The PDK used here is ASAP7 with modified .lib files: the timing, capacitance and power values were changed, while the .lef, .gds and wire RC files are unchanged. All results below are for the modified .lib, and differ from what the original PDK gives.

File: config.mk
export PLATFORM = asap7
export DESIGN_NAME = two_ch_readout
export DESIGN_NICKNAME = d
export VERILOG_FILES = /design/src/rtl/sampler_pkg.sv /design/src/rtl/readout_word_pack.sv /design/src/rtl/two_ch_readout.sv
export SDC_FILE = /design/constraint.sdc
export NUM_CORES = 1
export LEC_CHECK = 0
export ABC_CLOCK_PERIOD_IN_PS = 1180
export BUFFER_PORTS_ARGS = -buffer_cell BUFx2_ASAP7_75t_R
export CAP_MARGIN = 10
export CORE_AREA = 1 1 12.3 12.5
export CORNER = WC
export CTS_BUF_LIST = BUFx16f_ASAP7_75t_R
export CTS_CLUSTER_DIAMETER = 25
export DETAILED_ROUTE_END_ITERATION = 10
export DIE_AREA = 0 0 13.3 13.5
export HOLD_SLACK_MARGIN = 12.0
export PLACE_DENSITY = 0.9
export SLEW_MARGIN = 0
export SYNTH_ARGS = -nofsm -noshare
export SYNTH_HDL_FRONTEND = slang
export SYNTH_HIERARCHICAL = 1
export SYNTH_MINIMUM_KEEP_SIZE = 0
export SYNTH_SLANG_ARGS = --single-unit
export WC_NLDM_LIB_FILES = /design/modified/asap7sc7p5t_AO_RVT_SS_nldm_211120.lib /design/modified/asap7sc7p5t_INVBUF_RVT_SS_nldm_220122.lib /design/modified/asap7sc7p5t_OA_RVT_SS_nldm_211120.lib /design/modified/asap7sc7p5t_SIMPLE_RVT_SS_nldm_211120.lib /design/modified/asap7sc7p5t_SEQ_RVT_SS_nldm_220123.lib
File: constraint.sdc
# times in ps, capacitances in fF
create_clock -name clk -period 1180 [get_ports clk]
set_input_delay 118 -clock clk [delete_from_list [all_inputs] [get_ports clk]]
set_output_delay 118 -clock clk [all_outputs]
set_load 1 [all_outputs]
File: src/rtl/sampler_pkg.sv
// Shared constants, stream-word field positions and readout FSM states.
// Latency: n/a (declarations only).
// Backpressure: n/a.
package sampler_pkg;

    localparam int IDX_W    = 10;
    localparam int DATA_W   = 14;
    localparam int WORD_W   = 16;
    localparam int CH_BIT   = 15;
    localparam int LAST_BIT = 14;

    typedef enum logic [2:0] {
        ST_IDLE,
        ST_ADDR,
        ST_WAIT,
        ST_SEND_A,
        ST_SEND_B,
        ST_FINISH,
        ST_REARM
    } rd_state_t;

endpackage

File: src/rtl/readout_word_pack.sv
// Packs {channel, last, sample} into one tagged 16-bit stream word.
// Latency: combinational, zero cycles.
// Backpressure: none; pure function of its inputs.
module readout_word_pack
    import sampler_pkg::*;
#(
    parameter int SAMPLE_W = sampler_pkg::DATA_W
) (
    input  logic                ch,
    input  logic                last,
    input  logic [SAMPLE_W-1:0] sample,
    output logic [WORD_W-1:0]   word
);

    // Place each field at its fixed bit position; unused bits stay zero.
    always_comb begin
        word                 = '0;
        word[SAMPLE_W-1:0]   = sample;
        word[LAST_BIT]       = last;
        word[CH_BIT]         = ch;
    end

endmodule

File: src/rtl/two_ch_readout.sv
// Drains both sampler buffers as interleaved tagged words, then rearms the samplers.
// Latency: RD_LAT+1 cycles from address to first word; at most 2 words per RD_LAT+3 cycles.
// Backpressure: a presented word is held unchanged until out_ready accepts it.
module two_ch_readout #(
    parameter int IDX_W  = sampler_pkg::IDX_W,
    parameter int DATA_W = sampler_pkg::DATA_W,
    parameter int RD_LAT = 1
) (
    input  logic              clk,
    input  logic              reset,
    input  logic              enable,
    input  logic [IDX_W-1:0]  sample_target_A,
    input  logic [IDX_W-1:0]  sample_target_B,
    input  logic              done_A,
    input  logic              done_B,
    input  logic [DATA_W-1:0] data_out_A,
    input  logic [DATA_W-1:0] data_out_B,
    output logic [IDX_W-1:0]  read_index,
    output logic [15:0]       out_data,
    output logic              out_valid,
    input  logic              out_ready,
    output logic              busy,
    output logic              frame_done,
    output logic              rearm
);
    import sampler_pkg::*;

    rd_state_t          state, state_nxt;
    logic [IDX_W-1:0]   tgt_a, tgt_b, n_max, idx;
    logic [1:0]         lat_cnt;
    logic [DATA_W-1:0]  held_a, held_b;
    logic               rearm_sent;

    logic [IDX_W-1:0]   n_in;
    logic               start, has_a, has_b, is_final, advance_b;
    logic               word_ch, word_last;
    logic [DATA_W-1:0]  word_sample;
    logic [15:0]        packed_word;

    // Frame-level decode: start condition, per-channel presence, final-index test.
    always_comb begin
        n_in      = (sample_target_A > sample_target_B) ? sample_target_A : sample_target_B;
        start     = enable && done_A && done_B;
        has_a     = idx < tgt_a;
        has_b     = idx < tgt_b;
        // idx only ranges 0..n_max-1, so "idx+1 < n" is the same as "not the last index".
        is_final  = (idx == n_max - 1'b1);
        advance_b = !has_b || out_ready;
    end

    // State register.
    always_ff @(posedge clk) begin
        if (reset) begin
            state <= ST_IDLE;
        end else begin
            state <= state_nxt;
        end
    end

    // Next-state logic; word states advance only on a transfer or when the channel has no sample.
    always_comb begin
        state_nxt = state;
        unique case (state)
            ST_IDLE:   if (start) state_nxt = (n_in == '0) ? ST_FINISH : ST_ADDR;
            ST_ADDR:   state_nxt = ST_WAIT;
            ST_WAIT:   if (lat_cnt == 2'd1) state_nxt = ST_SEND_A;
            ST_SEND_A: if (!has_a || out_ready) state_nxt = ST_SEND_B;
            ST_SEND_B: if (advance_b) state_nxt = is_final ? ST_FINISH : ST_ADDR;
            ST_FINISH: state_nxt = ST_REARM;
            ST_REARM:  if (!done_A && !done_B) state_nxt = ST_IDLE;
            default:   state_nxt = ST_IDLE;
        endcase
    end

    // Frame datapath. read_index is loaded together with idx so it is already
    // presented during ADDR; the latency count therefore starts at ADDR.
    always_ff @(posedge clk) begin
        if (reset) begin
            tgt_a      <= '0;
            tgt_b      <= '0;
            n_max      <= '0;
            idx        <= '0;
            read_index <= '0;
            lat_cnt    <= '0;
            held_a     <= '0;
            held_b     <= '0;
            rearm_sent <= 1'b0;
        end else begin
            rearm_sent <= (state == ST_REARM);
            unique case (state)
                ST_IDLE: begin
                    if (start) begin
                        tgt_a      <= sample_target_A;
                        tgt_b      <= sample_target_B;
                        n_max      <= n_in;
                        idx        <= '0;
                        read_index <= '0;
                    end
                end
                ST_ADDR: lat_cnt <= 2'(RD_LAT);
                ST_WAIT: begin
                    if (lat_cnt == 2'd1) begin
                        held_a <= data_out_A;
                        held_b <= data_out_B;
                    end else begin
                        lat_cnt <= lat_cnt - 2'd1;
                    end
                end
                ST_SEND_B: begin
                    if (advance_b && !is_final) begin
                        idx        <= idx + 1'b1;
                        read_index <= idx + 1'b1;
                    end
                end
                default: ;
            endcase
        end
    end

    // Word selection: the final word of the frame is B if B has a sample at the last index, else A.
    always_comb begin
        word_ch     = (state == ST_SEND_B);
        word_sample = word_ch ? held_b : held_a;
        word_last   = is_final && (word_ch ? has_b : !has_b);
    end

    readout_word_pack #(.SAMPLE_W(DATA_W)) u_pack (
        .ch     (word_ch),
        .last   (word_last),
        .sample (word_sample),
        .word   (packed_word)
    );

    // Outputs decoded from state; out_data is zero whenever no word is offered.
    always_comb begin
        out_valid  = ((state == ST_SEND_A) && has_a) || ((state == ST_SEND_B) && has_b);
        out_data   = out_valid ? packed_word : 16'h0000;
        busy       = (state != ST_IDLE);
        frame_done = (state == ST_FINISH);
        rearm      = (state == ST_REARM) && !rearm_sent;
    end

endmodule

File: asap7_excerpts/config.mk
# Some lines of asap7/config.mk
# A value set with ?= is a default, which the design's own settings replace.
export DONT_USE_CELLS          = *x1p*_ASAP7* *xp*_ASAP7*
export DONT_USE_CELLS          += SDF* ICG*
export PLACE_DENSITY ?= 0.60
export MIN_ROUTING_LAYER       ?= M2
export MIN_CLK_ROUTING_LAYER   ?= M4
export MAX_ROUTING_LAYER       ?= M7
File: asap7_excerpts/tech.lef
# Some lines of asap7/lef/asap7_tech_1x_201209.lef
LAYER M1
  TYPE ROUTING ;
  DIRECTION VERTICAL ;
  PITCH 0.036 ;
  WIDTH 0.018 ;
END M1
LAYER M2
  TYPE ROUTING ;
  DIRECTION HORIZONTAL ;
  WIDTH 0.018 ;
  PITCH 0.045 0.036 ;
END M2
LAYER M3
  TYPE ROUTING ;
  DIRECTION VERTICAL ;
  PITCH 0.036 ;
  WIDTH 0.018 ;
END M3
LAYER M4
  TYPE ROUTING ;
  DIRECTION HORIZONTAL ;
  PITCH 0.048 ;
  WIDTH 0.024 ;
END M4
LAYER M5
  TYPE ROUTING ;
  DIRECTION VERTICAL ;
  PITCH 0.048 ;
  WIDTH 0.024 ;
END M5
LAYER M6
  TYPE ROUTING ;
  DIRECTION HORIZONTAL ;
  PITCH 0.064 ;
  WIDTH 0.032 ;
END M6
LAYER M7
  TYPE ROUTING ;
  DIRECTION VERTICAL ;
  PITCH 0.064 ;
  WIDTH 0.032 ;
  TYPE ROUTING ;
  DIRECTION VERTICAL ;
END M7
# Some lines of asap7/lef/asap7sc7p5t_28_R_1x_220121a.lef
SITE asap7sc7p5t
  CLASS CORE ;
  SIZE 0.054 BY 0.270 ;
END asap7sc7p5t
File: asap7_excerpts/setRC.tcl
# Some lines of asap7/setRC.tcl
# kohm/um and fF/um, for estimates until the routed wires are extracted.
set_layer_rc -layer M2 -resistance 4.62311E-02 -capacitance 1.84542E-01
set_layer_rc -layer M3 -resistance 3.63251E-02 -capacitance 1.53955E-01
set_layer_rc -layer M4 -resistance 2.03083E-02 -capacitance 1.89434E-01
set_layer_rc -layer M5 -resistance 1.93005E-02 -capacitance 1.71593E-01
set_layer_rc -layer M6 -resistance 1.18619E-02 -capacitance 1.76146E-01
set_layer_rc -layer M7 -resistance 1.25311E-02 -capacitance 1.47030E-01
set_wire_rc -signal -resistance 3.23151E-02 -capacitance 1.73323E-01
set_wire_rc -clock -resistance 5.13971E-02 -capacitance 1.44549E-01
File: asap7_excerpts/modified/cells.lib
/* Modified .lib (not the original ASAP7 values) */
/* Excerpt of the modified library that the flow read. Cells: for some kinds of gate, the type with
   the most instances after synthesis of run 1. Some cells of the worst setup path after layout of
   run 1 are included. Some of that path's arcs have their delay table, with only the index points
   near the path's slews and loads. Of an arc's conditions, only those that set its delay on the
   path are kept. The other tables are samples, cut to their first index points. Units and nominal
   conditions, the same in each file, are given once. Everything else is left out. */
/* /design/modified/asap7sc7p5t_AO_RVT_SS_nldm_211120.lib (modified) */
library (asap7sc7p5t_AO_RVT_SS_nldm_211120) {
  delay_model : table_lookup;
  capacitive_load_unit (1,ff);
  leakage_power_unit : "1pW";
  time_unit : "1ps";
  voltage_unit : "1V";
  nom_voltage : 0.63;
  lu_table_template (delay_template_7x7_x1) {
    variable_1 : input_net_transition;
    variable_2 : total_output_net_capacitance;
  }
  cell (AO211x2_ASAP7_75t_R) {
    area : 0.23328;
    pin (Y) {
      direction : output;
      function : "(A1 * A2) + (B) + (C)";
      max_capacitance : 92.16;
      timing () {
        related_pin : "B";
        timing_sense : positive_unate;
        timing_type : combinational;
        when : "(A1 * !A2 * !C)";
        cell_rise (delay_template_7x7_x1) {
          index_1 ("80, 160, 320");
          index_2 ("1.44, 2.88");
          values ( \
            "67.7446, 74.6433", \
            "89.7191, 97.1999", \
            "122.494, 130.853" \
          );
        }
      }
    }
    pin (A1) {
      direction : input;
      capacitance : 0.556739;
    }
    pin (A2) {
      direction : input;
      capacitance : 0.524025;
    }
    pin (B) {
      direction : input;
      capacitance : 0.506881;
    }
    pin (C) {
      direction : input;
      capacitance : 0.533101;
    }
  }
  cell (AO21x1_ASAP7_75t_R) {
    area : 0.08748;
    leakage_power () {
      value : 1164.77;
    }
    pin (Y) {
      direction : output;
      function : "(A1 * A2) + (B)";
      max_capacitance : 46.08;
    }
    pin (A1) {
      direction : input;
      capacitance : 0.339574;
    }
    pin (A2) {
      direction : input;
      capacitance : 0.348646;
    }
    pin (B) {
      direction : input;
      capacitance : 0.349233;
    }
  }
}
/* /design/modified/asap7sc7p5t_INVBUF_RVT_SS_nldm_220122.lib (modified) */
library (asap7sc7p5t_INVBUF_RVT_SS_nldm_211120) {
  lu_table_template (delay_template_7x7_x1) {
    variable_1 : input_net_transition;
    variable_2 : total_output_net_capacitance;
  }
  power_lut_template (power_template_7x7_x1) {
    variable_1 : input_transition_time;
    variable_2 : total_output_net_capacitance;
  }
  cell (BUFx2_ASAP7_75t_R) {
    area : 0.0729;
    leakage_power () {
      value : 1414.43;
    }
    pin (Y) {
      direction : output;
      function : "A";
      max_capacitance : 92.16;
      timing () {
        related_pin : "A";
        timing_sense : positive_unate;
        timing_type : combinational;
        cell_fall (delay_template_7x7_x1) {
          index_1 ("20, 40");
          index_2 ("1.44, 2.88");
          values ( \
            "51.4151, 58.6669", \
            "62.3832, 69.647" \
          );
        }
      }
      internal_power () {
        related_pin : "A";
        rise_power (power_template_7x7_x1) {
          index_1 ("5, 10, 20");
          index_2 ("1.44, 2.88");
          values ( \
            "0.146519, 0.153193", \
            "0.144494, 0.150944", \
            "0.140037, 0.145503" \
          );
        }
      }
    }
    pin (A) {
      direction : input;
      capacitance : 0.359615;
    }
  }
  cell (INVx1_ASAP7_75t_R) {
    area : 0.04374;
    leakage_power () {
      value : 473.796;
    }
    pin (Y) {
      direction : output;
      function : "!A";
      max_capacitance : 46.08;
      timing () {
        related_pin : "A";
        timing_sense : negative_unate;
        timing_type : combinational;
        cell_rise (delay_template_7x7_x1) {
          index_1 ("5, 10, 20");
          index_2 ("0.72, 1.44");
          values ( \
            "11.4264, 16.8168", \
            "13.4613, 18.8889", \
            "17.4915, 23.0331" \
          );
        }
      }
    }
    pin (A) {
      direction : input;
      capacitance : 0.572978;
    }
  }
}
/* /design/modified/asap7sc7p5t_OA_RVT_SS_nldm_211120.lib (modified) */
library (asap7sc7p5t_OA_RVT_SS_nldm_211120) {
  lu_table_template (delay_template_7x7_x1) {
    variable_1 : input_net_transition;
    variable_2 : total_output_net_capacitance;
  }
  power_lut_template (power_template_7x7_x1) {
    variable_1 : input_transition_time;
    variable_2 : total_output_net_capacitance;
  }
  cell (OA211x2_ASAP7_75t_R) {
    area : 0.11664;
    leakage_power () {
      value : 1077.47;
    }
    pin (Y) {
      direction : output;
      function : "(A1 * B * C) + (A2 * B * C)";
      max_capacitance : 92.16;
      timing () {
        related_pin : "A1";
        timing_sense : positive_unate;
        timing_type : combinational;
        cell_rise (delay_template_7x7_x1) {
          index_1 ("5, 10, 20");
          index_2 ("1.44, 2.88, 5.76");
          values ( \
            "64.3176, 75.4093, 93.9758", \
            "66.6764, 77.7408, 96.3298", \
            "71.7106, 82.8073, 101.364" \
          );
        }
      }
      internal_power () {
        related_pin : "C";
        when : "(!A1 * A2 * B)";
        rise_power (power_template_7x7_x1) {
          index_1 ("5, 10");
          index_2 ("1.44, 2.88");
          values ( \
            "0.122573, 0.125786", \
            "0.121997, 0.125219" \
          );
        }
      }
    }
    pin (A1) {
      direction : input;
      capacitance : 0.325813;
    }
    pin (A2) {
      direction : input;
      capacitance : 0.34661;
    }
    pin (B) {
      direction : input;
      capacitance : 0.262758;
    }
    pin (C) {
      direction : input;
      capacitance : 0.270112;
    }
  }
}
/* /design/modified/asap7sc7p5t_SIMPLE_RVT_SS_nldm_211120.lib (modified) */
library (asap7sc7p5t_SIMPLE_RVT_SS_nldm_211120) {
  lu_table_template (delay_template_7x7_x1) {
    variable_1 : input_net_transition;
    variable_2 : total_output_net_capacitance;
  }
  cell (AND2x2_ASAP7_75t_R) {
    area : 0.08748;
    leakage_power () {
      value : 1377.66;
    }
    pin (Y) {
      direction : output;
      function : "(A * B)";
      max_capacitance : 92.16;
      timing () {
        related_pin : "B";
        timing_sense : positive_unate;
        timing_type : combinational;
        cell_fall (delay_template_7x7_x1) {
          index_1 ("80, 160, 320");
          index_2 ("1.44, 2.88");
          values ( \
            "63.5025, 69.6494", \
            "82.1432, 88.7579", \
            "106.788, 114.31" \
          );
        }
      }
    }
    pin (A) {
      direction : input;
      capacitance : 0.384847;
    }
    pin (B) {
      direction : input;
      capacitance : 0.421734;
    }
  }
  cell (MAJx2_ASAP7_75t_R) {
    area : 0.13122;
    leakage_power () {
      value : 1264.61;
    }
    pin (Y) {
      direction : output;
      function : "(A * B) + (A * C) + (B * C)";
      max_capacitance : 92.16;
      timing () {
        related_pin : "A";
        timing_sense : positive_unate;
        timing_type : combinational;
        cell_rise (delay_template_7x7_x1) {
          index_1 ("5, 10");
          index_2 ("1.44, 2.88");
          values ( \
            "56.7609, 67.3031", \
            "59.4914, 70.0042" \
          );
        }
      }
    }
    pin (A) {
      direction : input;
      capacitance : 0.466939;
    }
    pin (B) {
      direction : input;
      capacitance : 0.878833;
    }
    pin (C) {
      direction : input;
      capacitance : 0.741402;
    }
  }
  cell (NAND2x1_ASAP7_75t_R) {
    area : 0.08748;
    leakage_power () {
      value : 418.159;
    }
    pin (Y) {
      direction : output;
      function : "(!A) + (!B)";
      max_capacitance : 46.08;
      timing () {
        related_pin : "A";
        timing_sense : negative_unate;
        timing_type : combinational;
        cell_rise (delay_template_7x7_x1) {
          index_1 ("80, 160");
          index_2 ("0.72, 1.44, 2.88, 5.76");
          values ( \
            "52.9528, 63.8289, 81.6688, 109.747", \
            "71.9354, 86.857, 111.115, 149.215" \
          );
        }
      }
      timing () {
        related_pin : "B";
        timing_sense : negative_unate;
        timing_type : combinational;
        cell_fall (delay_template_7x7_x1) {
          index_1 ("40, 80");
          index_2 ("5.76, 11.52");
          values ( \
            "63.121, 99.3083", \
            "82.1503, 119.59" \
          );
        }
      }
    }
    pin (A) {
      direction : input;
      capacitance : 0.656678;
    }
    pin (B) {
      direction : input;
      capacitance : 0.656355;
    }
  }
  cell (NOR2x1_ASAP7_75t_R) {
    area : 0.08748;
    leakage_power () {
      value : 541.012;
    }
    pin (Y) {
      direction : output;
      function : "(!A * !B)";
      max_capacitance : 46.08;
      timing () {
        related_pin : "A";
        timing_sense : negative_unate;
        timing_type : combinational;
        cell_rise (delay_template_7x7_x1) {
          index_1 ("5, 10");
          index_2 ("0.72, 1.44, 2.88");
          values ( \
            "16.4547, 21.9419, 32.7963", \
            "18.3806, 23.9085, 34.8075" \
          );
        }
      }
    }
    pin (A) {
      direction : input;
      capacitance : 0.705154;
    }
    pin (B) {
      direction : input;
      capacitance : 0.716741;
    }
  }
  cell (OR2x2_ASAP7_75t_R) {
    area : 0.08748;
    pin (Y) {
      direction : output;
      function : "(A) + (B)";
      max_capacitance : 92.16;
      timing () {
        related_pin : "B";
        timing_sense : positive_unate;
        timing_type : combinational;
        cell_rise (delay_template_7x7_x1) {
          index_1 ("40, 80, 160");
          index_2 ("11.52, 23.04");
          values ( \
            "95.1215, 144.092", \
            "109.638, 158.599", \
            "129.964, 179.124" \
          );
        }
      }
    }
    pin (A) {
      direction : input;
      capacitance : 0.345315;
    }
    pin (B) {
      direction : input;
      capacitance : 0.355379;
    }
  }
  cell (OR3x1_ASAP7_75t_R) {
    area : 0.08748;
    leakage_power () {
      value : 648.94;
    }
    pin (Y) {
      direction : output;
      function : "(A) + (B) + (C)";
      max_capacitance : 46.08;
    }
    pin (A) {
      direction : input;
      capacitance : 0.400901;
    }
    pin (B) {
      direction : input;
      capacitance : 0.372959;
    }
    pin (C) {
      direction : input;
      capacitance : 0.37334;
    }
  }
  cell (XNOR2x2_ASAP7_75t_R) {
    area : 0.16038;
    leakage_power () {
      value : 2394.37;
    }
    pin (Y) {
      direction : output;
      function : "(A * B) + (!A * !B)";
      max_capacitance : 92.16;
      timing () {
        related_pin : "A";
        timing_sense : positive_unate;
        timing_type : combinational;
        when : "B";
        cell_rise (delay_template_7x7_x1) {
          index_1 ("5, 10");
          index_2 ("1.44, 2.88, 5.76");
          values ( \
            "35.7707, 42.3723, 53.7785", \
            "37.2553, 43.8591, 55.2665" \
          );
        }
      }
    }
    pin (A) {
      direction : input;
      capacitance : 0.784906;
    }
    pin (B) {
      direction : input;
      capacitance : 0.747148;
    }
  }
}
/* /design/modified/asap7sc7p5t_SEQ_RVT_SS_nldm_220123.lib (modified) */
library (asap7sc7p5t_SEQ_RVT_SS_nldm_220123) {
  lu_table_template (delay_template_7x7) {
    variable_1 : input_net_transition;
    variable_2 : total_output_net_capacitance;
  }
  power_lut_template (passive_power_template_7x1) {
    variable_1 : input_transition_time;
  }
  cell (DFFHQNx1_ASAP7_75t_R) {
    area : 0.2916;
    leakage_power () {
      value : 2487.11;
    }
    pin (QN) {
      direction : output;
      function : "IQN";
      max_capacitance : 46.08;
      timing () {
        related_pin : "CLK";
        timing_sense : non_unate;
        timing_type : rising_edge;
        cell_fall (delay_template_7x7) {
          index_1 ("10, 20, 40, 80");
          index_2 ("5.76, 11.52");
          values ( \
            "130.099, 166.596", \
            "134.331, 170.764", \
            "142.327, 178.825", \
            "154.756, 191.267" \
          );
        }
      }
    }
    pin (CLK) {
      direction : input;
      capacitance : 0.361777;
      internal_power () {
        when : "(!D * !QN)";
        fall_power (passive_power_template_7x1) {
          index_1 ("5, 10");
          values ( \
            "0.28432, 0.282995" \
          );
        }
      }
    }
    pin (D) {
      direction : input;
      capacitance : 0.425028;
    }
    ff (IQN,IQNN) {
      clocked_on : "CLK";
      next_state : "!D";
    }
  }
}
# results with the modified .lib
# After elaboration in Yosys (flattened, before gate mapping)
# Cells that the tools add are included.
[totals]
ff_bits = 74
inputBits = 54
output_inout_bits = 30
word_cells = 74
[op_classes]
add_sub_neg = 3
n_lt_le_gt_ge = 3
n_eq_ne = 15
n_mux = 17
reduce_logical = 27
[op_table]
columns = ["operator", "count"]
rows = [
  ["10-bit 2-to-1 mux", 3],
  ["3-bit 2-to-1 mux", 7],
  ["3-bit case mux with 7 select lines", 1],
  ["10-bit < comparator", 2],
  ["10-bit case mux with 2 select lines", 1],
  ["16-bit 2-to-1 mux", 1],
  ["14-bit 2-to-1 mux", 1],
  ["2-bit inequality test (second input constant)", 7],
  ["10-bit by 1-bit adder with 10-bit output (second input constant)", 1],
  ["10-bit == test", 1],
  ["10-bit greater-than comparator", 1],
  ["10-bit zero test", 1],
  ["10-bit by 1-bit subtractor with 10-bit output (second input constant)", 1],
  ["3-bit == test (second input constant)", 3],
  ["1-bit logical AND", 8],
  ["3-bit by 2-bit == test with 1-bit output (second input constant)", 2],
  ["1-bit zero test", 6],
  ["2-bit AND reduction", 3],
  ["5-bit AND reduction", 1],
  ["2-bit case mux with 2 select lines", 1],
  ["2-bit nonzero test", 2],
  ["3-bit by 1-bit == test with 1-bit output (second input constant)", 1],
  ["3-bit zero test", 1],
  ["1-bit logical OR", 3],
  ["other kinds (6)", 6],
]

# Longest topological paths before layout
# Gate-level depths: netlist of run 1.
[logic_depth]
ltp_word = 6
ltp_mapped = 11
depth_no_buf = 9

# Cells and area by module
# Netlist of run 1, hierarchy kept.
[by_module_without_submodules]
columns = ["module", "n_inst", "cells_each", "area_per_inst_um2", "seq_area_each_um2"]
rows = [
  ["two_ch_readout", 1, 658, 77.347, 21.578],
  ["readout_word_pack", 1, 16, 1.166, 0.000],
]

# Worst setup path before layout of run 1
# OpenSTA, ideal clock, no wires.
[synth_timing]
path_kind = "flip-flop to output port"
from = "reg idx[2]"
to = "out out_data[14]"
arrival_ps = 613.3
required_ps = 1062.0
path_slack_ps = 448.7
path_stages_with_launch = 12
path_buffers = 2
cell_sequence = "DFFHQNx1 -> INVx1 -> BUFx2 -> OAI22x1 -> OR4x1 -> AOI211x1 -> OA21x2 -> OAI21x1 -> NAND2x1 -> AND2x2 -> BUFx2 -> AND2x2"
[synth_via]
elab_chain_len = 5
elab_cells_between_ends = 10
cone_classes = "order compare: 2; eq/ne: 1; mux: 2; reduce/logical: 5"
[synth_lines]
columns = ["item", "line", "source"]
rows = [
  ["from (decl)", "two_ch_readout.sv:29", "logic [IDX_W-1:0] tgt_a, tgt_b, n_max, idx;"],
  ["from (signal assigned)", "two_ch_readout.sv:111", "idx <= idx + 1'b1;"],
  ["10-bit < comparator", "two_ch_readout.sv:45", "has_b = idx < tgt_b;"],
  ["1-bit zero test", "two_ch_readout.sv:124", "word_last = is_final && (word_ch ? has_b : !has_b);"],
  ["1-bit 2-to-1 mux", "two_ch_readout.sv:124", ""],
  ["1-bit logical AND (*)", "two_ch_readout.sv:124", ""],
  ["via word_last", "two_ch_readout.sv:36", "logic word_ch, word_last;"],
  ["16-bit 2-to-1 mux (*)", "two_ch_readout.sv:137", "out_data = out_valid ? packed_word : 16'h0000;"],
  ["to (decl)", "two_ch_readout.sv:19", "output logic [15:0] out_data,"],
]
# The timed path passes the listed nets; every way through them passes the cells marked *.

# Worst setup path in the final report of run 1
[layout_timing]
from = "reg state[1]"
to = "out out_data[0]"
[layout_via]
elab_chain_len = 4
elab_cells_between_ends = 7
cone_classes = "eq/ne: 2; mux: 2; reduce/logical: 3"
[layout_lines]
columns = ["item", "line", "source"]
rows = [
  ["from (decl)", "two_ch_readout.sv:28", "rd_state_t state, state_nxt;"],
  ["from (signal assigned)", "two_ch_readout.sv:56", "state <= state_nxt;"],
  ["3-bit by 2-bit == test with 1-bit output or 3-bit == test (tied branches)", "two_ch_readout.sv:136, two_ch_readout.sv:122", ""],
  ["1-bit logical AND", "two_ch_readout.sv:136", "out_valid = ((state == ST_SEND_A) && has_a) || ((state == ST_SEND_B) && has_b);"],
  ["1-bit logical OR", "two_ch_readout.sv:136", ""],
  ["16-bit 2-to-1 mux (*)", "two_ch_readout.sv:137", ""],
]
# Mark *: on every way between the ends. The rest lies on a longest branch, timed or not.

# Use of the excerpt's cells after synthesis of run 1
[synth_cells_by_type]
columns = ["cell_type", "count", "total_area_um2"]
rows = [
  ["BUFx2", 120, 8.748],
  ["DFFHQNx1", 74, 21.578],
  ["OA211x2", 70, 8.165],
  ["NAND2x1", 66, 5.774],
  ["INVx1", 54, 2.362],
  ["AND2x2", 46, 4.024],
  ["AO21x1", 35, 3.062],
  ["XNOR2x2", 19, 3.047],
  ["OR3x1", 17, 1.487],
  ["OR2x2", 12, 1.050],
  ["NOR2x1", 7, 0.612],
  ["MAJx2", 4, 0.525],
  ["AO211x2", 2, 0.467],
  ["types not in the excerpt (24)", 148, 17.613],
  ["total", 674, 78.513],
]

# Worst setup path after layout of run 1, arc by arc
# Extracted parasitics: loads include the wires, and delays are computed at the effective capacitance, not at the whole load.
[layout_path_start]
path_kind = "flip-flop to output port"
launch_clk_at_ps = 99.3
[layout_path_arcs]
columns = ["cell_type", "pins", "edges", "wire_delay_in_ps", "in_slew_ps", "fanout", "load_cap_fF", "arc_delay_ps"]
rows = [
  ["DFFHQNx1", "CLK to QN", "rise to fall", 0.0, 22.5, 14, 8.08, 149.7],
  ["NAND2x1", "A to Y", "fall to rise", 0.4, 125.4, 5, 2.29, 89.6],
  ["OR2x2", "B to Y", "rise to rise", 0.2, 100.5, 21, 15.35, 128.6],
  ["AO211x2", "B to Y", "rise to rise", 2.6, 163.3, 2, 1.05, 88.4],
  ["AO21x1", "B to Y", "rise to rise", 0.1, 25.0, 3, 1.88, 40.0],
  ["NAND2x1", "B to Y", "rise to fall", 0.2, 41.1, 17, 9.46, 85.7],
  ["AND2x2", "B to Y", "fall to fall", 2.6, 143.2, 1, 0.74, 75.1],
  ["BUFx2", "A to Y", "fall to fall", 0.1, 21.5, 1, 1.60, 52.9],
]
[layout_path_end]
arrival_ps = 815.6
required_ps = 1062.0
path_slack_ps = 246.4

# results with the modified .lib
==> PnR_summary.wiki, run 1 <==
{| class="wikitable"
! Metric !! Value
|-
| End of the worst register-to-register path || idx[3]
|-
| Leading cell type in the layout, fill and taps excluded || BUFx2
|-
| Die width || 13.3 um
|-
| Via count normalized by instance count || 7.67
|-
| Number of buffers added on ports || 83
|-
| Synth Register Bits || 74
|-
| Power density normalized to cell area || 2440 nW/um2
|-
| Number of distinct library cells after synthesis || 37
|-
| Starting utilization of the core area || 0.616
|-
| Worst hold path class || primary input to flip-flop
|-
| Total power || 0.199 mW
|-
| Total global-route track usage || 0.103
|-
| DRC violations left || 0
|-
| Sum of negative setup slack || 0 ps
|-
| Count of maximum capacitance violations || 0
|-
| Biggest fanout along the worst timing path || 21
|-
| Post-Synthesis Net Count || 728
|-
| Die area || 180 um2
|-
| Final Max Slew Viols || 0
|-
| ANT cells || 0
|-
| Routed wirelength normalized by instance count || 2.06 um
|-
| Category of the most critical setup path || flip-flop to primary output
|-
| Final count of hold timing violations || 0
|-
| CTS Root Buffer Type || BUFx16f
|-
| Psw || 0.0635 mW
|-
| Worst max-slew margin expressed relative to the limit || 0.315
|-
| Measured slew at the worst slew-check pin || 219 ps
|-
| Arrival time reported for the critical path endpoint || 816 ps
|-
| Vias || 5596
|-
| Final GP Congestion || 0.590
|-
| Height of the die || 13.5 um
|-
| Startpoint of the most critical register-to-register path || state[1]
|-
| Capturing instance or port of the critical path || out_data[0]
|-
| Crit path cell chain || NAND2x1 > OR2x2 > AO211x2 > AO21x1 > NAND2x1 > AND2x2 > BUFx2
|-
| Async S/R FF share, synth || 0
|-
| Number of placed I/O pins || 84
|-
| Cell with the biggest individual delay on the critical path || DFFHQNx1
|-
| M2 WL || 530 um
|-
| Highest clock rate || 1070 MHz
|-
| Global-route wire length before repair || 2.42 mm
|-
| Seq pwr share || 0.269
|-
| Unrepaired setup endpoints after global routing || false
|-
| Minimum clock period || 934 ps
|-
| M4 WL || 157 um
|-
| Final count of negative-setup-slack endpoints || 0
|-
| CP startpoint || state[1]
|-
| Number of cells after detailed placement || 715
|-
| Ratio of cells with drive above 1 in the final layout || 0.446
|-
| Pre-antenna DRT Iters || 4
|-
| M3 wire length || 752 um
|-
| Clock buffers created by TritonCTS || 9
|-
| Prevailing post-synth register cell || DFFHQNx1
|-
| Total wirelength of the detailed-routed design || 1.50 mm
|-
| Final Util || 0.640
|-
| Cell repeated most along the worst path || NAND2x1
|-
| Commonest non-fill, non-tap cells in the layout || 83 x BUFx2, 74 x DFFHQNx1, 70 x OA211x2
|-
| Clock share of power || 0.351
|-
| Peak supply drop || 0.00143 V
|-
| Count of routing violations after the opening detailed-route iteration || 192
|-
| Number of cells produced by synthesis || 674
|-
| Mapped Area || 78.5 um2
|-
| Worst skew pair latency || 100 ps
|-
| Switching share of power || 0.320
|-
| Clock tree from TritonCTS || built
|-
| Share of synthesized area occupied by flip-flops and latches || 0.275
|-
| Resized cells post-CTS || 0
|-
| Maximum buffer depth of the clock tree || 2
|-
| Antenna Nets Post-Route || 0
|-
| Critical Path Sink Type || primary output
|-
| Clock sinks || 74
|-
| Layout overhead on the synthesized area || 3.77%
|-
| Tcrit/Tclk final || 0.791
|-
| Outcome || completed
|-
| Data required time at the worst endpoint || 1062 ps
|-
| Avg Synthesized Cell Area || 0.116 um2
|-
| Pin count of the biggest net entering global routing || 72
|-
| Post-CTS setup-driven buffer insertion count || 0
|-
| Fin cells || 730
|-
| Int Pwr || 0.134 mW
|-
| Nets@finish || 696
|-
| Residual overflow from global routing || 0
|-
| Cell count of the worst reg-to-reg path || 8
|-
| Area inside the core boundary || 127 um2
|-
| Number of hold buffers added after CTS || 0
|-
| Part of the total power dissipated in combinational logic || 0.380
|-
| Source of the worst hold timing path || reset
|-
| Standard-cell rows || 42
|-
| Detailed-placement wirelength estimate || 1.12 mm
|-
| Static Leak || 734 nW
|-
| Yosys warning count || 33
|-
| Final Skew || 6.55 ps
|-
| Clock transition at path regs || 22 ps
|-
| Reg2reg setup slack || 421 ps
|-
| Number of H-tree levels || 3
|-
| CP startpoint kind || flip-flop
|-
| Highest cell delay on the worst timing path || 150 ps
|-
| Via count of the first global-routing pass || 5157
|}
[sequential cells by signal (all words and copies together), names as in the netlist]
register    cells
n_max          10
rearm_sent      1
tgt_b          10
state           3
lat_cnt         2
held_a         14
tgt_a          10
held_b         14
idx            10
[power groups by stage]
stage                     clock network, mW  registers [mW]  logic, mW
after global placement                    0          0.0542     0.0725
after detailed placement                  0          0.0545     0.0744
after floorplan                           0          0.0504     0.0779
after CTS                            0.0699          0.0533     0.0750
after global routing                 0.0721          0.0540     0.0793
final                                0.0698          0.0534     0.0755
[Yosys cell counts (2+ instances only)]
cell	n	area [um2]
BUFx2	120	8.75
DFFHQNx1	74	21.6
OA211x2	70	8.16
NAND2x1	66	5.77
INVx1	54	2.36
AND2x2	46	4.02
AO21x1	35	3.06
AOI21x1	27	3.15
XNOR2x2	19	3.05
AND3x1	17	1.49
OA21x2	17	1.74
OR3x1	17	1.49
AND4x1	13	1.33
OR2x2	12	1.05
BUFx3	9	0.787
OAI21x1	9	1.05
OR4x1	9	0.919
XOR2x2	9	1.44
AO22x1	8	1.05
NOR2x1	7	0.612
AND5x1	6	0.700
AOI22x1	4	0.583
MAJx2	4	0.525
AO31x2	3	0.700
AOI211x1	3	0.525
AO211x2	2	0.467
NAND3x1	2	0.321
OA22x2	2	0.292
OAI22x1	2	0.292
[layer usage]
| metal | vias up | share of wire | global-route usage |
|---|---|---|---|
| M1 | 2164 | - | - |
| M2 | 2968 | 0.35 | 0.226 |
| M3 | 391 | 0.50 | 0.209 |
| M4 | 73 | 0.10 | 0.0326 |
| M5 | 0 | 0.042 | 0.0353 |
| M6 | 0 | 0 | 0 |
| M7 | - | 0 | 0 |
[worst max-delay path: cells and delay by family (launching register included)]
family	cells	cell delay (ps)
and+or+nand+nor	4	379
DFF	1	150
AOI/OAI and AO/OA	2	128
buffers and inverters	1	53
[worst min path at each step]
stage	end	slack (ps)	cells after the start
global placement	lat_cnt[1]	118	2
floorplan	lat_cnt[1]	108	1
detailed placement	lat_cnt[1]	121	2
global route	lat_cnt[1]	58	2
CTS	lat_cnt[1]	59	2
finish	lat_cnt[1]	59	2
[final cells by class]
class                   count  area [um2]
multi-input cells         414        44.7
fillers                   614        45.9
inverters                  55        2.43
clock buffers              10        3.21
clock inverters             5       0.306
flip-flops and latches     74        21.6
well taps                  84        2.45
repair buffers             88        6.78
[cells by family after synthesis]
family,Yosys count,synth area share
AOI/OAI and AO/OA,184,0.273
xor gates and xnor gates,28,0.0572
adders and majority gates,4,0.00669
buffers and inverters,186,0.156
DFF,74,0.275
and+or+nand+nor,198,0.233
[per-stage QoR]
step	setup WS, ps	hold slack, ps	cell area (um2)
4_1_cts	255	59.0	81.5
3_3_place_gp	394	118	78.0
5_1_grt	218	58.0	81.5
6_report	246	59.4	81.5
3_5_place_dp	366	121	78.0
2_1_floorplan	449	108	78.5
No activity file was read; power rests on OpenSTA's default activity.
==> inputs of run 2 (changes only) <==
Settings changed: ABC_CLOCK_PERIOD_IN_PS 1180 to 915, CORE_AREA 1 1 12.3 12.5 to 1 1 12.7 12.9, DIE_AREA 0 0 13.3 13.5 to 0 0 13.7 13.9, PLACE_DENSITY 0.9 to 0.86.
Clock period 1180 ps to 915 ps, I/O delays scaled along.
# results with the modified .lib
==> run 2 against run 1 <==
  * Via count is 1.9% lower
  * Global-route usage down 0.79 points
  * Sequential share of layout area down 0.18 points
  * Register-to-register slack lost 290 ps
  * Sequential cell count is the same
  * Clock-buffer cell count is the same
  * Wire length down 0.60%
==> PnR_summary.wiki, run 2 (synthesized netlist as in run 1, its figures left out) <==
{| class="wikitable"
! Metric !! Value
|-
| Nets@finish || 696
|-
| Antenna Nets Post-Route || 0
|-
| Cell count of the worst reg-to-reg path || 9
|-
| Count of maximum capacitance violations || 0
|-
| Static Leak || 739 nW
|-
| Post-CTS setup-driven buffer insertion count || 0
|-
| Residual overflow from global routing || 0
|-
| Placement Setup Slack || 138 ps
|-
| Sum of negative setup slack || 0 ps
|-
| Measured slew at the worst slew-check pin || 288 ps
|-
| Arrival time reported for the critical path endpoint || 794 ps
|-
| Worst skew pair latency || 101 ps
|-
| Global-route wire length before repair || 2.39 mm
|-
| Standard-cell rows || 43
|-
| Post-route cell area || 82.0 um2
|-
| Minimum clock period || 886 ps
|-
| Total of fill cells in the finished design || 680
|-
| Data required time at the worst endpoint || 824 ps
|-
| Starting utilization of the core area || 0.580
|-
| Worst max-slew margin expressed relative to the limit || 0.101
|-
| Highest clock rate || 1130 MHz
|-
| Commonest non-fill, non-tap cells in the layout || 83 x BUFx2, 74 x DFFHQNx1, 70 x OA211x2
|-
| Biggest fanout along the worst timing path || 17
|-
| CTS Root Buffer Type || BUFx16f
|-
| Post-DP Area || 78.0 um2
|-
| Clock buffers created by TritonCTS || 9
|-
| Die width || 13.7 um
|-
| M3 wire length || 743 um
|-
| Peak supply drop || 0.00128 V
|-
| Tcrit/Tclk final || 0.968
|-
| CP startpoint kind || flip-flop
|-
| Area inside the core boundary || 135 um2
|-
| M4 WL || 126 um
|-
| M2 WL || 566 um
|-
| Vias || 5488
|-
| Number of H-tree levels || 3
|-
| ANT cells || 0
|-
| Number of placed I/O pins || 84
|-
| Clock sinks || 74
|-
| Pre-antenna DRT Iters || 4
|-
| Category of the most critical setup path || flip-flop to primary output
|-
| DRC violations left || 0
|-
| Final GP Congestion || 0.578
|-
| Total wirelength of the detailed-routed design || 1.49 mm
|-
| Final count of hold timing violations || 0
|-
| Unrepaired setup endpoints after global routing || false
|-
| CP startpoint || idx[8]
|-
| Clock transition at path regs || 24 ps
|-
| Via count normalized by instance count || 7.49
|-
| Critical Path Sink Type || primary output
|-
| Final Skew || 7.93 ps
|-
| Maximum buffer depth of the clock tree || 2
|-
| Detailed-placement wirelength estimate || 1.12 mm
|-
| Worst hold path class || primary input to flip-flop
|-
| Number of buffers added on ports || 83
|-
| Die area || 190 um2
|-
| Via count of the first global-routing pass || 5025
|-
| Startpoint of the most critical register-to-register path || n_max[2]
|-
| Largest registers || held_a: 14 flops, held_b: 14 flops
|-
| Final Max Slew Viols || 0
|-
| Outcome || completed
|-
| Count of routing violations after the opening detailed-route iteration || 160
|-
| Layout overhead on the synthesized area || 4.49%
|-
| Routed wirelength normalized by instance count || 2.04 um
|-
| Final Worst Setup Slack || 29.4 ps
|-
| Power density normalized to cell area || 3190 nW/um2
|-
| Pin count of the biggest net entering global routing || 72
|-
| Worst Hold Slack || 26.8 ps
|-
| Uppermost signal routing layer after detailed routing || M5
|-
| Final count of negative-setup-slack endpoints || 0
|-
| Resized cells post-CTS || 0
|-
| Source of the worst hold timing path || reset
|-
| Leading cell type in the layout, fill and taps excluded || BUFx2
|-
| Total global-route track usage || 0.0951
|-
| Height of the die || 13.9 um
|-
| Number of hold buffers added after CTS || 0
|-
| Cell depth of the worst hold path || 2
|-
| Clock tree from TritonCTS || built
|-
| Ratio of cells with drive above 1 in the final layout || 0.451
|}
-- run 2: changes by cell type in the layout (fill, tap and decap cells not counted) --
cell / delta
CKINVDCx5p33: +1
INVx4: +1
OR2x4: +1
INVx1: -3
INVx5: +2
OR2x2: -1
-- run 2: final cells by class --
| class | instances | area [um2] | share of cell area |
|---|---|---|---|
| clock inverters | 6 | 0.787 | 0.00960 |
| well taps | 86 | 2.51 | 0.0306 |
| multi-input cells | 414 | 44.7 | 0.545 |
| repair buffers | 88 | 6.78 | 0.0826 |
| clock buffers | 10 | 3.21 | 0.0391 |
| flip-flops and latches | 74 | 21.6 | 0.263 |
| inverters | 55 | 2.43 | 0.0297 |
-- run 2: routing by layer --
layer | vias to the layer above | track usage
M7 | - | 0
M6 | 0 | 0
M5 | 0 | 0.0317
M4 | 67 | 0.0242
M3 | 311 | 0.192
M2 | 2945 | 0.214
M1 | 2165 | -
-- run 2: path summary, 6_finish.rpt --
kind                            slack, ps      endpoint
worst max-delay path                   29  out_data[13]
worst min-delay path                   27    lat_cnt[1]
worst max register to register        135        idx[2]
worst min register to register        123    lat_cnt[1]
-- run 2: metrics by stage --
step	util	std cells	power (mW)
after floorplan	-	674	0.165
after global placement	0.576	717	0.165
after detailed placement	0.576	717	0.167
after CTS	0.606	733	0.262
after global routing	0.606	733	0.271
final	0.606	733	0.262
-- run 2: critical path, stage by stage (launching register included) --
cell,delay [ps]
DFFHQNx1,131
INVx1,71
AND2x2,65
MAJx2,81
AO211x2,48
AO21x1,49
NAND2x1,116
AND2x2,80
BUFx2,51
-- run 2: report_power, final --
group	internal [mW]	switching [mW]	total [mW]	leakage, nW
Sequential	0.0584	0.00911	0.0677	150
Clock	0.0647	0.0303	0.0951	59.5
Combinational	0.0526	0.0459	0.0990	529
==> inputs of run 3 (changes only) <==
Settings changed: ABC_CLOCK_PERIOD_IN_PS 915 to 1081, CORE_AREA 1 1 12.7 12.9 to 1 1 12.3 12.5, DIE_AREA 0 0 13.7 13.9 to 0 0 13.3 13.5, GPL_TIMING_DRIVEN set to 1, MAX_ROUTING_LAYER set to M5, PLACE_DENSITY 0.86 to 0.9.
Clock period 915 ps to 1081 ps, I/O delays scaled along.
# results with the modified .lib
==> run 3 against run 2 <==
  * Wire length fell by 1.1%
  * Utilization increased by 3.4 points
  * Clock-buffer cell count unchanged
  * Sequential power fell by 14%
  * Worst hold slack better by 22 ps
==> PnR_summary.wiki, run 3 (synthesized netlist as in run 1, its figures left out) <==
{| class="wikitable"
! Metric !! Value
|-
| Psw || 0.0687 mW
|-
| Final GP Congestion || 0.634
|-
| Pre-antenna DRT Iters || 4
|-
| Number of buffers added on ports || 83
|-
| Routed wirelength normalized by instance count || 2.02 um
|-
| Worst max-slew margin expressed relative to the limit || 0.317
|-
| Clock tree from TritonCTS || built
|-
| Commonest non-fill, non-tap cells in the layout || 83 x BUFx2, 74 x DFFHQNx1, 70 x OA211x2
|-
| Final Max Slew Viols || 0
|-
| Clock transition at path regs || 22 ps
|-
| Part of the total power dissipated in combinational logic || 0.379
|-
| Crit path cell chain || NAND2x1 > OR2x2 > AO211x2 > AO21x1 > NAND2x1 > AND2x2 > BUFx2
|-
| Standard-cell rows || 42
|-
| Reg2reg setup slack || 322 ps
|-
| Count of routing violations after the opening detailed-route iteration || 222
|-
| Number of H-tree levels || 3
|-
| Nets@finish || 696
|-
| Unrepaired setup endpoints after global routing || false
|-
| Die width || 13.3 um
|-
| Outcome || completed
|-
| End of the worst register-to-register path || idx[3]
|-
| Capturing instance or port of the critical path || out_data[11]
|-
| Tcrit/Tclk final || 0.852
|-
| Arrival time reported for the critical path endpoint || 813 ps
|-
| Residual overflow from global routing || 0
|-
| Leading cell type in the layout, fill and taps excluded || BUFx2
|-
| Number of placed I/O pins || 84
|-
| Worst hold path class || primary input to flip-flop
|-
| Total wirelength of the detailed-routed design || 1.48 mm
|-
| Category of the most critical setup path || flip-flop to primary output
|-
| Biggest fanout along the worst timing path || 21
|-
| Critical Path Sink Type || primary output
|-
| ANT cells || 0
|-
| Final count of hold timing violations || 0
|-
| Area inside the core boundary || 127 um2
|-
| Total power || 0.216 mW
|-
| Highest cell delay on the worst timing path || 149 ps
|-
| Height of the die || 13.5 um
|-
| Power density normalized to cell area || 2650 nW/um2
|-
| Largest registers || held_a: 14 flops, held_b: 14 flops
|-
| Pin count of the biggest net entering global routing || 72
|-
| Minimum clock period || 921 ps
|-
| Number of hold buffers added after CTS || 0
|-
| Worst skew pair latency || 99 ps
|-
| Vias || 5477
|-
| Via count of the first global-routing pass || 5056
|-
| Int Pwr || 0.147 mW
|-
| Peak supply drop || 0.00161 V
|-
| CTS Root Buffer Type || BUFx16f
|-
| DRC violations left || 0
|-
| Resized cells post-CTS || 0
|-
| Switching share of power || 0.318
|-
| Final count of negative-setup-slack endpoints || 0
|-
| Sum of negative setup slack || 0 ps
|-
| Global-route wire length before repair || 2.38 mm
|-
| Startpoint of the most critical register-to-register path || state[1]
|-
| Clock buffers created by TritonCTS || 9
|-
| Cell with the biggest individual delay on the critical path || DFFHQNx1
|-
| Cell count of the worst reg-to-reg path || 8
|-
| Buffers and inverters on the worst path || 1
|-
| Detailed-placement wirelength estimate || 1.12 mm
|-
| CP startpoint || state[1]
|-
| Clock share of power || 0.351
|-
| Highest clock rate || 1090 MHz
|-
| Maximum buffer depth of the clock tree || 2
|-
| Data required time at the worst endpoint || 973 ps
|-
| Cell family with the largest share of critical-path delay || simple AND/OR/NAND/NOR gates
|-
| CP startpoint kind || flip-flop
|-
| Depth of the critical timing path with buffers and inverters included || 7
|-
| Antenna Nets Post-Route || 0
|-
| Post-CTS setup-driven buffer insertion count || 0
|-
| Final Skew || 7.14 ps
|-
| Count of maximum capacitance violations || 0
|-
| Total of fill cells in the finished design || 621
|-
| Static Leak || 734 nW
|-
| Layout overhead on the synthesized area || 3.77%
|-
| Via count normalized by instance count || 7.50
|-
| Measured slew at the worst slew-check pin || 219 ps
|-
| Total global-route track usage || 0.132
|-
| Clock sinks || 74
|-
| Die area || 180 um2
|-
| Seq pwr share || 0.270
|-
| Worst Hold Slack || 49.0 ps
|-
| Cell repeated most along the worst path || NAND2x1
|-
| Starting utilization of the core area || 0.616
|-
| Ratio of cells with drive above 1 in the final layout || 0.446
|}
## run 3: layout make-up
type | instances | area, um2 | share of cell area
Clock buffer | 10 | 3.21 | 0.0394
Clock inverter | 5 | 0.306 | 0.00376
Inverter | 55 | 2.43 | 0.0299
Multi-Input combinational cell | 414 | 44.7 | 0.549
Sequential cell | 74 | 21.6 | 0.265
Tap cell | 84 | 2.45 | 0.0301
Timing Repair Buffer | 88 | 6.78 | 0.0832
## run 3: through the flow
step | util | setup WS [ps] | area (um2) | std cells
floorplan | - | 357 | 78.5 | 674
global placement | 0.612 | 305 | 78.0 | 715
detailed placement | 0.612 | 273 | 78.0 | 715
CTS | 0.640 | 164 | 81.5 | 730
global route | 0.640 | 123 | 81.5 | 730
finish | 0.640 | 160 | 81.5 | 730
## run 3: layer usage
| layer | routed length (um) | part of all wire | track usage | vias up |
|---|---|---|---|---|
| M7 | 0 | 0 | - | - |
| M4 | 141 | 0.095 | 0.0254 | 69 |
| M5 | 62 | 0.042 | 0.0376 | 0 |
| M2 | 540 | 0.37 | 0.230 | 2890 |
| M3 | 733 | 0.50 | 0.202 | 354 |
| M6 | 0 | 0 | - | 0 |
| M1 | - | - | - | 2164 |
## run 3: power by group through the flow
stage | combinational (mW) | clock (mW) | sequential [mW]
6_report | 0.0819 | 0.0760 | 0.0583
5_1_grt | 0.0866 | 0.0786 | 0.0590
4_1_cts | 0.0817 | 0.0764 | 0.0582
3_5_place_dp | 0.0812 | 0 | 0.0595
3_3_place_gp | 0.0791 | 0 | 0.0592
2_1_floorplan | 0.0850 | 0 | 0.0550
## run 3: how the worst min path moves through the flow
| stage | startpoint | endpoint | slack, ps | cells after the start |
|---|---|---|---|---|
| 6_report | reset | lat_cnt[1] | 49 | 2 |
| 3_3_place_gp | lat_cnt[1] | lat_cnt[1] | 118 | 2 |
| 3_5_place_dp | lat_cnt[1] | lat_cnt[1] | 121 | 2 |
| 5_1_grt | reset | lat_cnt[1] | 48 | 2 |
| 2_1_floorplan | reset | lat_cnt[1] | 98 | 1 |
| 4_1_cts | reset | lat_cnt[1] | 49 | 2 |
## run 3: worst register-to-register path, stage delays in order, from the launching register on
cell,delay (ps)
DFFHQNx1,149
NAND2x1,90
OR2x2,126
AO211x2,93
AOI211x1,21
AOI211x1,35
BUFx6f,73
AND5x1,85
OA21x2,59
